[src/rtl/pixel_stream_sched.sv]
// pixel_stream_sched: read-side scheduler for the camera pixel FIFO (HDMI clock domain).
// Primes the FIFO before each frame, paces reads with the display data-enable,
// flushes and resynchronises on underflow or frame misalignment, and expands
// RGB565 to RGB888 for the HDMI encoder.
// Optional build macro: PIXEL_STREAM_SCHED_STATS_EN enables the saturating
// underflow/misalignment counters; without it both counter outputs read 0.
module pixel_stream_sched #(
  parameter int FRAME_PIXELS = 921600,
  parameter int PIX_CNT_W    = 20,
  parameter int PRIME_LEVEL  = 8
) (
  input  logic        i_hdmi_clk,
  input  logic        i_rst_n,
  input  logic        i_init_done,
  input  logic        i_frame_start,
  input  logic        i_de,
  input  logic        i_fifo_empty,
  input  logic [4:0]  i_fifo_rd_count,
  input  logic [15:0] i_fifo_dout,
  output logic        o_fifo_rden,
  output logic [23:0] o_rgb8,
  output logic        o_rgb8_valid,
  output logic [2:0]  o_state,
  output logic [7:0]  o_underflow_cnt,
  output logic [7:0]  o_misalign_cnt
);

  typedef enum logic [2:0] {
    ST_IDLE   = 3'd0,
    ST_SYNC   = 3'd1,
    ST_PRIME  = 3'd2,
    ST_STREAM = 3'd3,
    ST_FLUSH  = 3'd4
  } state_t;

  localparam logic [PIX_CNT_W-1:0] FRAME_CNT = PIX_CNT_W'(FRAME_PIXELS);
  localparam logic [4:0]           PRIME_THR = 5'(PRIME_LEVEL);

  state_t               state_q, state_d;
  logic [PIX_CNT_W-1:0] pix_cnt_q, pix_cnt_d;
  // Stage 1 of the delay line: data-enable and "a presentable read was issued".
  logic                 tag_valid_q, tag_valid_d;
  logic                 tag_read_q, tag_read_d;
  // Stage 2: registered expanded pixel and its qualifier.
  logic [23:0]          rgb_q, rgb_d;
  logic                 rgb_valid_q, rgb_valid_d;

  logic rden;
  logic underflow_evt;
  logic misalign_evt;

  // FIFO read enable: paced by DE while streaming, free-running while flushing.
  always_comb begin
    rden = 1'b0;
    case (state_q)
      ST_STREAM: rden = i_de & ~i_fifo_empty;
      ST_FLUSH:  rden = ~i_fifo_empty;
      default:   rden = 1'b0;
    endcase
    if (!i_rst_n) rden = 1'b0;
  end

  // Next-state, pixel counter and error events.
  always_comb begin
    underflow_evt = (state_q == ST_STREAM) & i_de & i_fifo_empty;
    misalign_evt  = (state_q == ST_STREAM) & i_frame_start & (pix_cnt_q != FRAME_CNT);
    state_d       = state_q;
    pix_cnt_d     = '0;
    case (state_q)
      ST_IDLE:  if (i_init_done) state_d = ST_SYNC;
      ST_SYNC:  if (i_frame_start) state_d = ST_PRIME;
      // A frame start while priming simply keeps us priming for the new frame.
      ST_PRIME: if (!i_frame_start && (i_fifo_rd_count >= PRIME_THR) && !i_de)
                  state_d = ST_STREAM;
      ST_STREAM: begin
        pix_cnt_d = i_frame_start ? '0 : pix_cnt_q + PIX_CNT_W'(i_de);
        if (underflow_evt || misalign_evt) state_d = ST_FLUSH;
      end
      ST_FLUSH: if (i_fifo_empty) state_d = ST_SYNC;
      default:  state_d = ST_IDLE;
    endcase
    if (!i_init_done) state_d = ST_IDLE;
  end

  // Delay-line inputs and RGB565 -> RGB888 expansion by bit replication.
  always_comb begin
    tag_valid_d = i_de & (state_q != ST_IDLE);
    tag_read_d  = rden & (state_q == ST_STREAM);
    rgb_valid_d = tag_valid_q;
    rgb_d       = '0;
    if (tag_read_q)
      rgb_d = {i_fifo_dout[15:11], i_fifo_dout[15:13],
               i_fifo_dout[10:5],  i_fifo_dout[10:9],
               i_fifo_dout[4:0],   i_fifo_dout[4:2]};
  end

  // State, counter and delay-line registers; reset clears the pipeline too.
  always_ff @(posedge i_hdmi_clk) begin
    if (!i_rst_n) begin
      state_q     <= ST_IDLE;
      pix_cnt_q   <= '0;
      tag_valid_q <= 1'b0;
      tag_read_q  <= 1'b0;
      rgb_q       <= '0;
      rgb_valid_q <= 1'b0;
    end else begin
      state_q     <= state_d;
      pix_cnt_q   <= pix_cnt_d;
      tag_valid_q <= tag_valid_d;
      tag_read_q  <= tag_read_d;
      rgb_q       <= rgb_d;
      rgb_valid_q <= rgb_valid_d;
    end
  end

`ifdef PIXEL_STREAM_SCHED_STATS_EN
  logic [7:0] uf_cnt_q, uf_cnt_d;
  logic [7:0] mis_cnt_q, mis_cnt_d;

  // Saturating error counters: an event at 255 leaves the count unchanged.
  always_comb begin
    uf_cnt_d  = uf_cnt_q;
    mis_cnt_d = mis_cnt_q;
    if (underflow_evt && (uf_cnt_q != 8'hFF))  uf_cnt_d  = uf_cnt_q + 8'd1;
    if (misalign_evt  && (mis_cnt_q != 8'hFF)) mis_cnt_d = mis_cnt_q + 8'd1;
  end

  // Error counter registers.
  always_ff @(posedge i_hdmi_clk) begin
    if (!i_rst_n) begin
      uf_cnt_q  <= '0;
      mis_cnt_q <= '0;
    end else begin
      uf_cnt_q  <= uf_cnt_d;
      mis_cnt_q <= mis_cnt_d;
    end
  end

  assign o_underflow_cnt = uf_cnt_q;
  assign o_misalign_cnt  = mis_cnt_q;
`else
  assign o_underflow_cnt = '0;
  assign o_misalign_cnt  = '0;
`endif

  assign o_fifo_rden  = rden;
  assign o_rgb8       = rgb_q;
  assign o_rgb8_valid = rgb_valid_q;
  assign o_state      = state_q;

endmodule

[config.mk]
export PLATFORM = ihp-sg13g2
export DESIGN_NAME = pixel_stream_sched
export DESIGN_NICKNAME = d
export VERILOG_FILES = /design/src/rtl/pixel_stream_sched.sv
export SDC_FILE = /design/constraint.sdc
export NUM_CORES = 1
export LEC_CHECK = 0
export BUFFER_PORTS_ARGS = -buffer_cell sg13g2_buf_4
export CAP_MARGIN = 30
export CORE_MARGIN = 18
export CORE_UTILIZATION = 55
export DETAILED_ROUTE_END_ITERATION = 10
export PLACE_DENSITY_LB_ADDON = 0.08
export SLEW_MARGIN = 10
export SYNTH_ARGS = -nofsm -noshare
export SYNTH_HDL_FRONTEND = slang
export SYNTH_SLANG_ARGS = --single-unit
[constraint.sdc]
create_clock -name i_hdmi_clk -period 3.2 [get_ports i_hdmi_clk]
set_input_delay 0.48 -clock i_hdmi_clk [delete_from_list [all_inputs] [get_ports i_hdmi_clk]]
set_output_delay 0.48 -clock i_hdmi_clk [all_outputs]
set_load 0.01 [all_outputs]
==> flow_summary.json, run 1 <==
{
  "arrival_ps": 1090,
  "min_path_cells": 1,
  "skew_ps": 5.23,
  "clk_latency_ps": 230,
  "diodes": 0,
  "yosysSeqAreaShare_pct": 57.4,
  "dr.pass1.iters": 4,
  "grt_first_pass_wirelength_um": 9540,
  "rrSetupSlack_ps": 1850,
  "cts_tree": "done",
  "reg2reg_from": "pix_cnt_q[0]$_SDFF_PP0_",
  "rsz0062_at_grt": "false",
  "path_max_fanout": 8,
  "metal2Wirelength_um": 3330,
  "tightest_slew_ps": 325,
  "cts_max_level": 3,
  "port_buffers": 52,
  "synth_xor_area_share_pct": 7.29,
  "cp-end-kind": "output port",
  "grt.overflow.total": 0,
  "yosys-mux-area-fraction_pct": 0,
  "synthCells": 206,
  "grt_max_degree": 9,
  "initial_core_util_pct": 56.3,
  "post_cts_resized": 0,
  "synth-compound-area-share_pct": 3.34,
  "yosys.area_share.simple_pct": 24.4,
  "finalCritPeriodShare_pct": 49.1,
  "remaining_drc_errors": 0,
  "syn_area_um2": 3580,
  "min_to": "o_rgb8_valid$_SDFF_PN0_",
  "hold_buffers": 0,
  "drv_fanout": 0,
  "final_nets": 327,
  "setup_violations": 0,
  "ant_nets": 0,
  "hpwlAfterDp_um": 4780,
  "clk_pin_slew_ps": 50,
  "die_h_um": 117,
  "drt_iter0_drc": 82,
  "fmax_ghz": 0.637,
  "powerDensity_nw_per_um2": 208,
  "ys_seq_elements": 42,
  "hold_start": "rgb_valid_d$_SDFF_PN0_",
  "cts_setup_buffers": 0,
  "critical_path_class": "reg -> out",
  "wire_per_inst_um": 19.9,
  "ys.warnings.count": 1,
  "cts-buffers-inserted": 9,
  "slew_headroom_pct": 87.1,
  "cts_sinks": 42,
  "root_buffer": "buf_4",
  "routed-wl-metal3_um": 2640,
  "antenna_found_initial": 0,
  "r2r-end": "pix_cnt_q[17]$_SDFF_PP0_",
  "vias_per_cell": 4.75,
  "r2r_cells": 5,
  "synth_comb_area_leader": "simple AND/OR/NAND/NOR gates",
  "required_ps": 2720,
  "wl_metal4_um": 74,
  "vias": 1443,
  "final.setup.tns_ps": 0,
  "maxCapViolCount": 0,
  "grt_pass1_vias": 1478,
  "slew_violations": 0,
  "outcome": "complete, no violations",
  "grt_use_total_pct": 6.42,
  "rows": 21,
  "startpoint_type": "register",
  "post-route-min-period_ps": 1570,
  "crit_chain": "inv_1 -> nor4_1 -> a21o_1 -> buf_4",
  "hold_viol": 0,
  "p_leak_nw": 129,
  "tap-cell-count": 0,
  "dieArea_um2": 13600,
  "core_area_um2": 6360,
  "place_congestion": 0.516,
  "io_pins": 72,
  "ir_drop_mv": 1.05,
  "total_power_w": 0.000983,
  "slowest_delay_ps": 260,
  "routed_wl_um": 6040,
  "drive_above_1_share_pct": 20.4,
  "die_w_um": 117,
  "syn_area_per_cell_um2": 17.4,
  "ys_types": 23,
  "areaGrowthSynthToFinish_pct": 31.8,
  "cpMaxStageDelayCell": "dfrbpq_1",
  "clock_path_buffers": 2,
  "min_path_type": "reg -> reg"
}
-- routing by layer --
metal | track usage, % | part of all wire [%]
Metal5 | 0 | 0
Metal4 | 0 | 1.2
Metal3 | 10.2 | 44
Metal2 | 16.2 | 55
-- cells in the final DEF, fill, tap and decap left out, types with 3 or more instances in the layout --
cell	instances
dfrbpq_1	42
nand2_1	8
buf_4	61
tielo	16
nor3_1	4
xor2_1	8
o21ai_1	3
inv_1	14
buf_1	4
nand4_1	9
xnor2_1	10
tiehi	42
and4_1	4
nor2_1	30
and2_1	20
nand3b_1	4
a21oi_1	6
nand3_1	6
nor4_1	7
a21o_1	3
-- layout make-up --
| type | instances | area, um^2 |
|---|---|---|
| clock buffer | 9 | 131 |
| clock inverter | 6 | 32.7 |
| fill | 289 | 1640 |
| inverter | 8 | 43.5 |
| multi-input combinational | 125 | 1260 |
| sequential | 42 | 2060 |
| tie | 58 | 421 |
| timing repair buffer | 56 | 784 |
-- kinds of logic (layout without fill, tap and decap cells) --
family | after synthesis | after routing
DFF | 42 | 42
buffers and inverters | 37 | 79
other | 2 | 58
and+or+nand+nor | 95 | 95
AOI/OAI and AO/OA | 12 | 12
xor gates and xnor gates | 18 | 18
-- power breakdown --
part | total (W) | switching [W] | internal [W]
combinational | 0.0000414 | 0.0000213 | 0.0000201
clock | 0.000228 | 0.000119 | 0.000109
sequential | 0.000714 | 0.00000244 | 0.000712
-- state kept, by name, summed over array words and instances (netlist names) --
| register | cells |
|---|---|
| tag_read_q | 1 |
| rgb_valid_d | 1 |
| o_rgb8_valid | 1 |
| pix_cnt_q | 20 |
| o_state | 3 |
| o_rgb8 | 16 |
-- worst max-delay path, delay by kind of cell (launching register included) --
kind,cells,cell delay (ps)
buf+inv,2,190
simple gates,1,230
compound gates,1,180
flops,1,260
-- worst max-delay path by stage --
stage | cells after the start | from | endpoint | slack, ps
after floorplan | 5 | i_de | pix_cnt_q[17]$_SDFF_PP0_ | 1840
after global placement | 6 | i_de | pix_cnt_q[17]$_SDFF_PP0_ | 1570
after detailed placement | 6 | i_de | pix_cnt_q[17]$_SDFF_PP0_ | 1550
after CTS | 4 | o_state[2]$_SDFFE_PN0P_ | o_fifo_rden | 1650
after global routing | 4 | o_state[2]$_SDFFE_PN0P_ | o_fifo_rden | 1550
final | 4 | o_state[2]$_SDFFE_PN0P_ | o_fifo_rden | 1630
-- Yosys cell counts, drive strengths merged --
cell | number | area [um^2]
and3 | 1 | 12.7
nor2 | 30 | 218
nor3 | 4 | 36.3
and2 | 20 | 181
tiehi | 1 | 7.26
buf | 29 | 212
xor2 | 8 | 116
nand3b | 4 | 50.8
and4 | 4 | 58.1
nand2 | 8 | 58.1
inv | 8 | 43.5
xnor2 | 10 | 145
nand3 | 6 | 54.4
tielo | 1 | 7.26
a21oi | 6 | 54.4
a21o | 3 | 38.1
nor4 | 8 | 98.0
dfrbpq | 42 | 2060
o21ai | 3 | 27.2
nand4 | 9 | 98.0
nand2b | 1 | 9.07
-- stage by stage --
| step | worst slack [ps] | std cells | utilization, % | hold slack, ps | cell area [um^2] |
|---|---|---|---|---|---|
| after floorplan | 1840 | 262 | - | 249 | 3990 |
| after global placement | 1570 | 289 | 71.7 | 254 | 4560 |
| after detailed placement | 1550 | 289 | 71.7 | 256 | 4560 |
| after CTS | 1650 | 304 | 74.3 | 268 | 4720 |
| after global routing | 1550 | 304 | 74.3 | 273 | 4720 |
| final | 1630 | 304 | 74.3 | 265 | 4720 |
(Power assumes the default switching activity.)
==> inputs of run 2 (changes only) <==
- ABC_AREA: not set -> 1
- CORE_UTILIZATION: 55 -> 45
- clock period: 3.2 -> 1.3 ns (I/O delays scaled with it)
==> run 2 against run 1 <==
  * Global-route usage shrank 0.62 points
  * Cell count grew 12%
  * Largest power group unchanged
  * First-iteration DRC count shrank 57%
  * The run now ends with negative setup slack unresolved
  * Largest cell class unchanged
  * Clock skew grew 0.78 ps
  * Non-clock buffer count grew 29
  * Register-to-register slack lost 2100 ps
==> flow_summary.json, run 2 <==
{
  "clk_latency_ps": 220,
  "postLayoutCoreUtil_pct": 67.4,
  "cts_tree": "done",
  "drive_above_1_share_pct": 26.3,
  "yosysTopAreaCell": "dfrbpq_1",
  "syn_area_um2": 3430,
  "finalCritPeriodShare_pct": 116,
  "worst_slack_ps": -202,
  "hold_buffers": 0,
  "diodes": 0,
  "setup_violations": 6,
  "yosysSeqAreaShare_pct": 60.0,
  "core_area_um2": 7220,
  "io_pins": 72,
  "combPwrFrac_pct": 4.3,
  "grt_use_total_pct": 5.80,
  "port_buffers": 52,
  "die_h_um": 123,
  "ys.warnings.count": 1,
  "drt_iter0_drc": 35,
  "crit_family": "simple AND/OR/NAND/NOR gates",
  "synth_comb_area_leader": "simple AND/OR/NAND/NOR gates",
  "grt_max_degree": 9,
  "cts-buffers-inserted": 9,
  "dp_cells": 314,
  "wire_per_inst_um": 18.1,
  "required_ps": 1410,
  "die_w_um": 123,
  "cpMaxStageDelayCell": "dfrbpq_1",
  "cts_sinks": 42,
  "synth-main-ff-cell": "dfrbpq_1",
  "crit_chain": "nand2_2 -> nor3_2 -> nand4_1 -> nor3_2 -> nand4_1 -> nor3_2 -> nand4_1 -> nor3_2 -> nand2_2 -> nand2b_2 -> nor2b_2",
  "layout_commonest_cell": "buf_4",
  "synth-compound-area-share_pct": 1.85,
  "total_power_w": 0.00242,
  "antenna_found_initial": 0,
  "critical_path_class": "reg -> reg",
  "yosys.area_share.simple_pct": 28.3,
  "rows": 22,
  "cp_num_cells": 11,
  "hold_viol": 0,
  "cts_max_level": 3,
  "grt_pass1_vias": 1612,
  "grt.overflow.total": 0,
  "tap-cell-count": 0,
  "slew_violations": 0,
  "clockPowerShare_pct": 23.1,
  "ys_seq_elements": 42,
  "synth_xor_area_share_pct": 0,
  "holdWs_ps": 118,
  "final.setup.tns_ps": -735,
  "tightest_slew_ps": 164,
  "final_nets": 362,
  "post-synth-top-count-cell": "dfrbpq_1",
  "root_buffer": "buf_4",
  "path_common_cell": "nor3_2",
  "cp-end-kind": "register",
  "largest_register_ffs": 20,
  "startpoint_type": "register",
  "synthCells": 209,
  "synth_commonest_cells": "42 x dfrbpq_1, 26 x buf_1, 25 x inv_1, 25 x nor2_1, 24 x nor3_1",
  "ant_nets": 0,
  "p_leak_nw": 177,
  "failed_checks": "negative setup slack",
  "ir_drop_mv": 3.24,
  "path_max_fanout": 4,
  "finalNonFillerCells": 339,
  "outcome": "finished with violations",
  "routed_wl_um": 6140,
  "cp-endpoint": "pix_cnt_q[19]$_SDFF_PP0_",
  "cp-startpoint": "pix_cnt_q[0]$_SDFF_PP0_",
  "syn_area_per_cell_um2": 16.4,
  "synthTopCellsByArea": "dfrbpq_1 60%, nor3_1 6.3%, buf_1 5.5%",
  "r2r-end": "pix_cnt_q[19]$_SDFF_PP0_",
  "vias_per_cell": 4.48,
  "rrSetupSlack_ps": -200,
  "fmax_ghz": 0.666,
  "cp_num_buf_inv": 0,
  "hpwlAfterDp_um": 5040,
  "regMostFlops": "pix_cnt_q",
  "post-route-min-period_ps": 1500,
  "yosys-mux-area-fraction_pct": 0,
  "powerDensity_nw_per_um2": 496,
  "p_seq_share_pct": 72.6,
  "clock_path_buffers": 2,
  "skew_ps": 6.02,
  "sw_frac_of_total_pct": 14.2,
  "initial_core_util_pct": 47.5,
  "slew_headroom_pct": 93.4,
  "ys_types": 19,
  "yosysTopAreaCellShare_pct": 60.0,
  "remaining_drc_errors": 0,
  "drv_fanout": 0,
  "rsz0062_at_grt": "true",
  "arrival_ps": 1610,
  "dr.pass1.iters": 4,
  "r2r_cells": 11,
  "dieArea_um2": 15200,
  "power_switching_w": 0.000343,
  "place_congestion": 0.518,
  "maxCapViolCount": 0,
  "slowest_delay_ps": 190,
  "final_cell_mix": "61 x buf_4, 42 x tiehi, 41 x dfrbpq_1, 31 x buf_1, 25 x inv_1",
  "areaGrowthSynthToFinish_pct": 42.1,
  "reg2reg_from": "pix_cnt_q[0]$_SDFF_PP0_",
  "min_path_type": "in -> reg",
  "grt_first_pass_wirelength_um": 9790,
  "vias": 1519,
  "intPower_w": 0.00207,
  "clk_pin_slew_ps": 50
}
==> run 2: cell types whose count changed in the layout (fill, tap and decap cells not counted), moves of 6 or more <==
cell / delta
xor2_1: -8
xnor2_1: -10
nor3_1: +17
nor2_1: -9
inv_2: +6
buf_1: +27
nor3_2: +7
nor2b_1: +19
and2_1: -20
inv_1: +11
==> run 2: per-layer routing <==
metal   up-vias  wire length, um  track usage [%]
Metal2      635             3340             14.6
Metal5        -                0                0
Metal1      876                -                -
Metal3        8             2780             9.25
Metal4        0               24                0
==> run 2: final cells by class <==
class | instances | area [um^2]
clock buffer | 9 | 131
clock inverter | 6 | 32.7
fill | 357 | 2350
inverter | 25 | 147
multi-input combinational | 114 | 1080
sequential | 42 | 2060
tie | 58 | 421
timing repair buffer | 85 | 998
==> run 2: worst min-delay path by stage <==
stage                                          to  depth (start not counted)                    from
final                       o_rgb8[13]$_SDFF_PN0_                          2          i_fifo_dout[8]
after global routing        o_rgb8[13]$_SDFF_PN0_                          2          i_fifo_dout[8]
after CTS                   o_rgb8[14]$_SDFF_PN0_                          2          i_fifo_dout[9]
after detailed placement  o_rgb8_valid$_SDFF_PN0_                          2  rgb_valid_d$_SDFF_PN0_
after global placement    o_rgb8_valid$_SDFF_PN0_                          2  rgb_valid_d$_SDFF_PN0_
after floorplan           o_rgb8_valid$_SDFF_PN0_                          2  rgb_valid_d$_SDFF_PN0_
==> run 2: what timing repair did <==
item                       4_1_cts  5_1_grt
resized for setup                7       11
pin swaps                        0        3
setup endpoints to repair        7       15
setup buffers                   10        9
==> run 2: cells by family (layout without fill, tap and decap cells) <==
kind of cell | after synthesis | in the layout
simple gates | 107 | 107
buf+inv | 51 | 125
flops | 42 | 42
compound gates | 7 | 7
other cells | 2 | 58
==> run 2: power groups by stage <==
stage	clock [W]	combinational, W	sequential [W]
final	0.000559	0.000104	0.00175
after global routing	0.000629	0.000116	0.00175
after CTS	0.000581	0.0000985	0.00175
after detailed placement	0	0.0000983	0.00178
after global placement	0	0.0000967	0.00178
after floorplan	0	0.0000562	0.00178
==> run 2: per-stage QoR <==
step / setup WS, ps / area (um^2)
after floorplan: -313 / 3840
after global placement: -235 / 4580
after detailed placement: -285 / 4580
after CTS: -183 / 4820
after global routing: -377 / 4870
final: -202 / 4870
==> run 2: worst reg2reg max path: stages, from the launching register on <==
cell	delay [ps]
dfrbpq_1	190
nand2_2	50
nor3_2	80
nand4_1	160
nor3_2	120
nand4_1	160
nor3_2	110
nand4_1	150
nor3_2	170
nand2_2	90
nand2b_2	40
nor2b_2	90
==> inputs of run 3 (changes only) <==
--- a/config.mk
+++ b/config.mk
@@ -10,3 +10,2 @@
 export CAP_MARGIN = 30
-export CORE_MARGIN = 18
 export CORE_UTILIZATION = 45
==> constraint.sdc (replaced) <==
create_clock -name i_hdmi_clk -period 1.3 [get_ports i_hdmi_clk]
set_input_delay 0.26 -clock i_hdmi_clk [delete_from_list [all_inputs] [get_ports i_hdmi_clk]]
set_output_delay 0.26 -clock i_hdmi_clk [all_outputs]
set_load 0.01 [all_outputs]
==> run 3 against run 2 <==
  * Sequential cell count unchanged
  * The run still ends with negative setup slack unresolved
  * Setup slack worse by 79 ps
  * Critical endpoint is now pix_cnt_q[18]$_SDFF_PP0_
  * Final area grew 1.5%
  * Cell count unchanged
==> flow_summary.json, run 3 (same netlist as run 2, synthesis figures left out) <==
{
  "io_pins": 72,
  "hold_viol": 0,
  "r2r_cells": 12,
  "fmax_ghz": 0.633,
  "min_path_type": "in -> reg",
  "ir_drop_mv": 6.20,
  "critical_path_class": "reg -> reg",
  "cp-end-kind": "register",
  "failed_checks": "negative setup slack",
  "drive_above_1_share_pct": 31.6,
  "grt_pass1_vias": 1565,
  "tap-cell-count": 0,
  "regMostFlops": "pix_cnt_q",
  "cts-buffers-inserted": 9,
  "areaGrowthSynthToFinish_pct": 44.2,
  "port_buffers": 52,
  "final_nets": 362,
  "die_h_um": 122,
  "vias_per_cell": 4.61,
  "post-route-min-period_ps": 1580,
  "powerDensity_nw_per_um2": 489,
  "maxCapViolCount": 0,
  "outcome": "finished with violations",
  "rsz0062_at_grt": "true",
  "dr.pass1.iters": 4,
  "core_area_um2": 7220,
  "path_max_fanout": 4,
  "layout_commonest_cell": "buf_4",
  "register_area_um2": 2060,
  "remaining_drc_errors": 0,
  "worst_slack_ps": -280,
  "slew_violations": 0,
  "setup_violations": 8,
  "skew_ps": 3.91,
  "finalCritPeriodShare_pct": 122,
  "clock_path_buffers": 2,
  "final_cell_mix": "62 x buf_4, 42 x tiehi, 38 x dfrbpq_1, 26 x buf_1, 24 x inv_1",
  "arrival_ps": 1690,
  "dieArea_um2": 15000,
  "routed_wl_um": 6500,
  "root_buffer": "buf_4",
  "total_power_w": 0.00242,
  "grt.overflow.total": 0,
  "reg2reg_from": "pix_cnt_q[1]$_SDFF_PP0_",
  "grt_use_total_pct": 6.01,
  "cp-endpoint": "pix_cnt_q[18]$_SDFF_PP0_",
  "clk_latency_ps": 230,
  "vias": 1562,
  "cts_max_level": 3,
  "cts_sinks": 42,
  "grt_max_degree": 9,
  "clk_pin_slew_ps": 40,
  "hpwlAfterDp_um": 4960,
  "tightest_slew_ps": 170,
  "drt_iter0_drc": 42,
  "slew_headroom_pct": 93.2,
  "rrSetupSlack_ps": -280,
  "diodes": 0,
  "p_leak_nw": 173,
  "largest_register_ffs": 20,
  "die_w_um": 122,
  "rows": 22,
  "startpoint_type": "register",
  "drv_fanout": 0,
  "fill_cells": 355,
  "place_congestion": 0.490,
  "r2r-end": "pix_cnt_q[18]$_SDFF_PP0_",
  "wire_per_inst_um": 19.2,
  "cts_tree": "done",
  "grt_first_pass_wirelength_um": 9400,
  "antenna_found_initial": 0,
  "cp-startpoint": "pix_cnt_q[1]$_SDFF_PP0_",
  "required_ps": 1410,
  "ant_nets": 0,
  "multi_input_area_um2": 1130,
  "holdWs_ps": 179,
  "initial_core_util_pct": 47.5
}
[run 3: worst min path at each step]
stage               slack, ps                 endpoint  cells past startpoint                    from
floorplan                 240  o_rgb8_valid$_SDFF_PN0_                      2  rgb_valid_d$_SDFF_PN0_
finish                    180    o_rgb8[15]$_SDFF_PN0_                      2         i_fifo_dout[10]
detailed placement        250  o_rgb8_valid$_SDFF_PN0_                      2  rgb_valid_d$_SDFF_PN0_
global placement          250  o_rgb8_valid$_SDFF_PN0_                      2  rgb_valid_d$_SDFF_PN0_
CTS                       170     o_rgb8[3]$_SDFF_PN0_                      2          i_fifo_dout[0]
global route              150    o_rgb8[20]$_SDFF_PN0_                      2         i_fifo_dout[12]
[run 3: layout make-up]
type | count | share of cell area, %
tie | 58 | 8.51
sequential | 42 | 41.8
clock buffer | 9 | 2.64
multi-input combinational | 114 | 22.9
clock inverter | 6 | 0.661
inverter | 25 | 3.08
timing repair buffer | 85 | 20.5
[run 3: timing repair]
item | 4_1_cts | 5_1_grt
setup buffers | 8 | 11
endpoints found under the setup margin | 8 | 15
pin swaps | 0 | 8
resized for setup | 10 | 24
hold buffers | 0 | 0
[run 3: layer usage]
layer,up-vias,share of wire (%),wire length [um],global-route usage [%]
Metal2,649,53,3430,15.4
Metal3,35,43,2820,9.29
Metal5,-,0,0,0
Metal1,878,-,-,-
Metal4,0,3.9,251,0.0960
[run 3: worst max-delay path: stages, from the launching register on]
cell and delay (ps):
dfrbpq_1 190, inv_2 40, nor3_2 110, nand4_1 180, nor3_2 120, nand4_1 100
buf_2 110, nor3_2 90, nand4_1 150, nor3_2 160, buf_1 110, o21ai_1 60
nor2b_1 50
[run 3: stage by stage]
step | util [%] | setup slack [ps] | instances | cell area, um^2 | setup TNS, ps
after floorplan | - | -378 | 265 | 3840 | -1460
after global placement | 63.5 | -298 | 314 | 4580 | -1580
after detailed placement | 63.5 | -342 | 314 | 4580 | -1920
after CTS | 67.0 | -187 | 336 | 4840 | -808
after global routing | 68.4 | -424 | 339 | 4940 | -2710
final | 68.4 | -280 | 339 | 4940 | -1500
[run 3: power by group]
part | internal [W] | switching (W)
registers | 0.00175 | 0.00000390
logic | 0.0000550 | 0.0000499
clock network | 0.000268 | 0.000287
total | 0.00208 | 0.000340
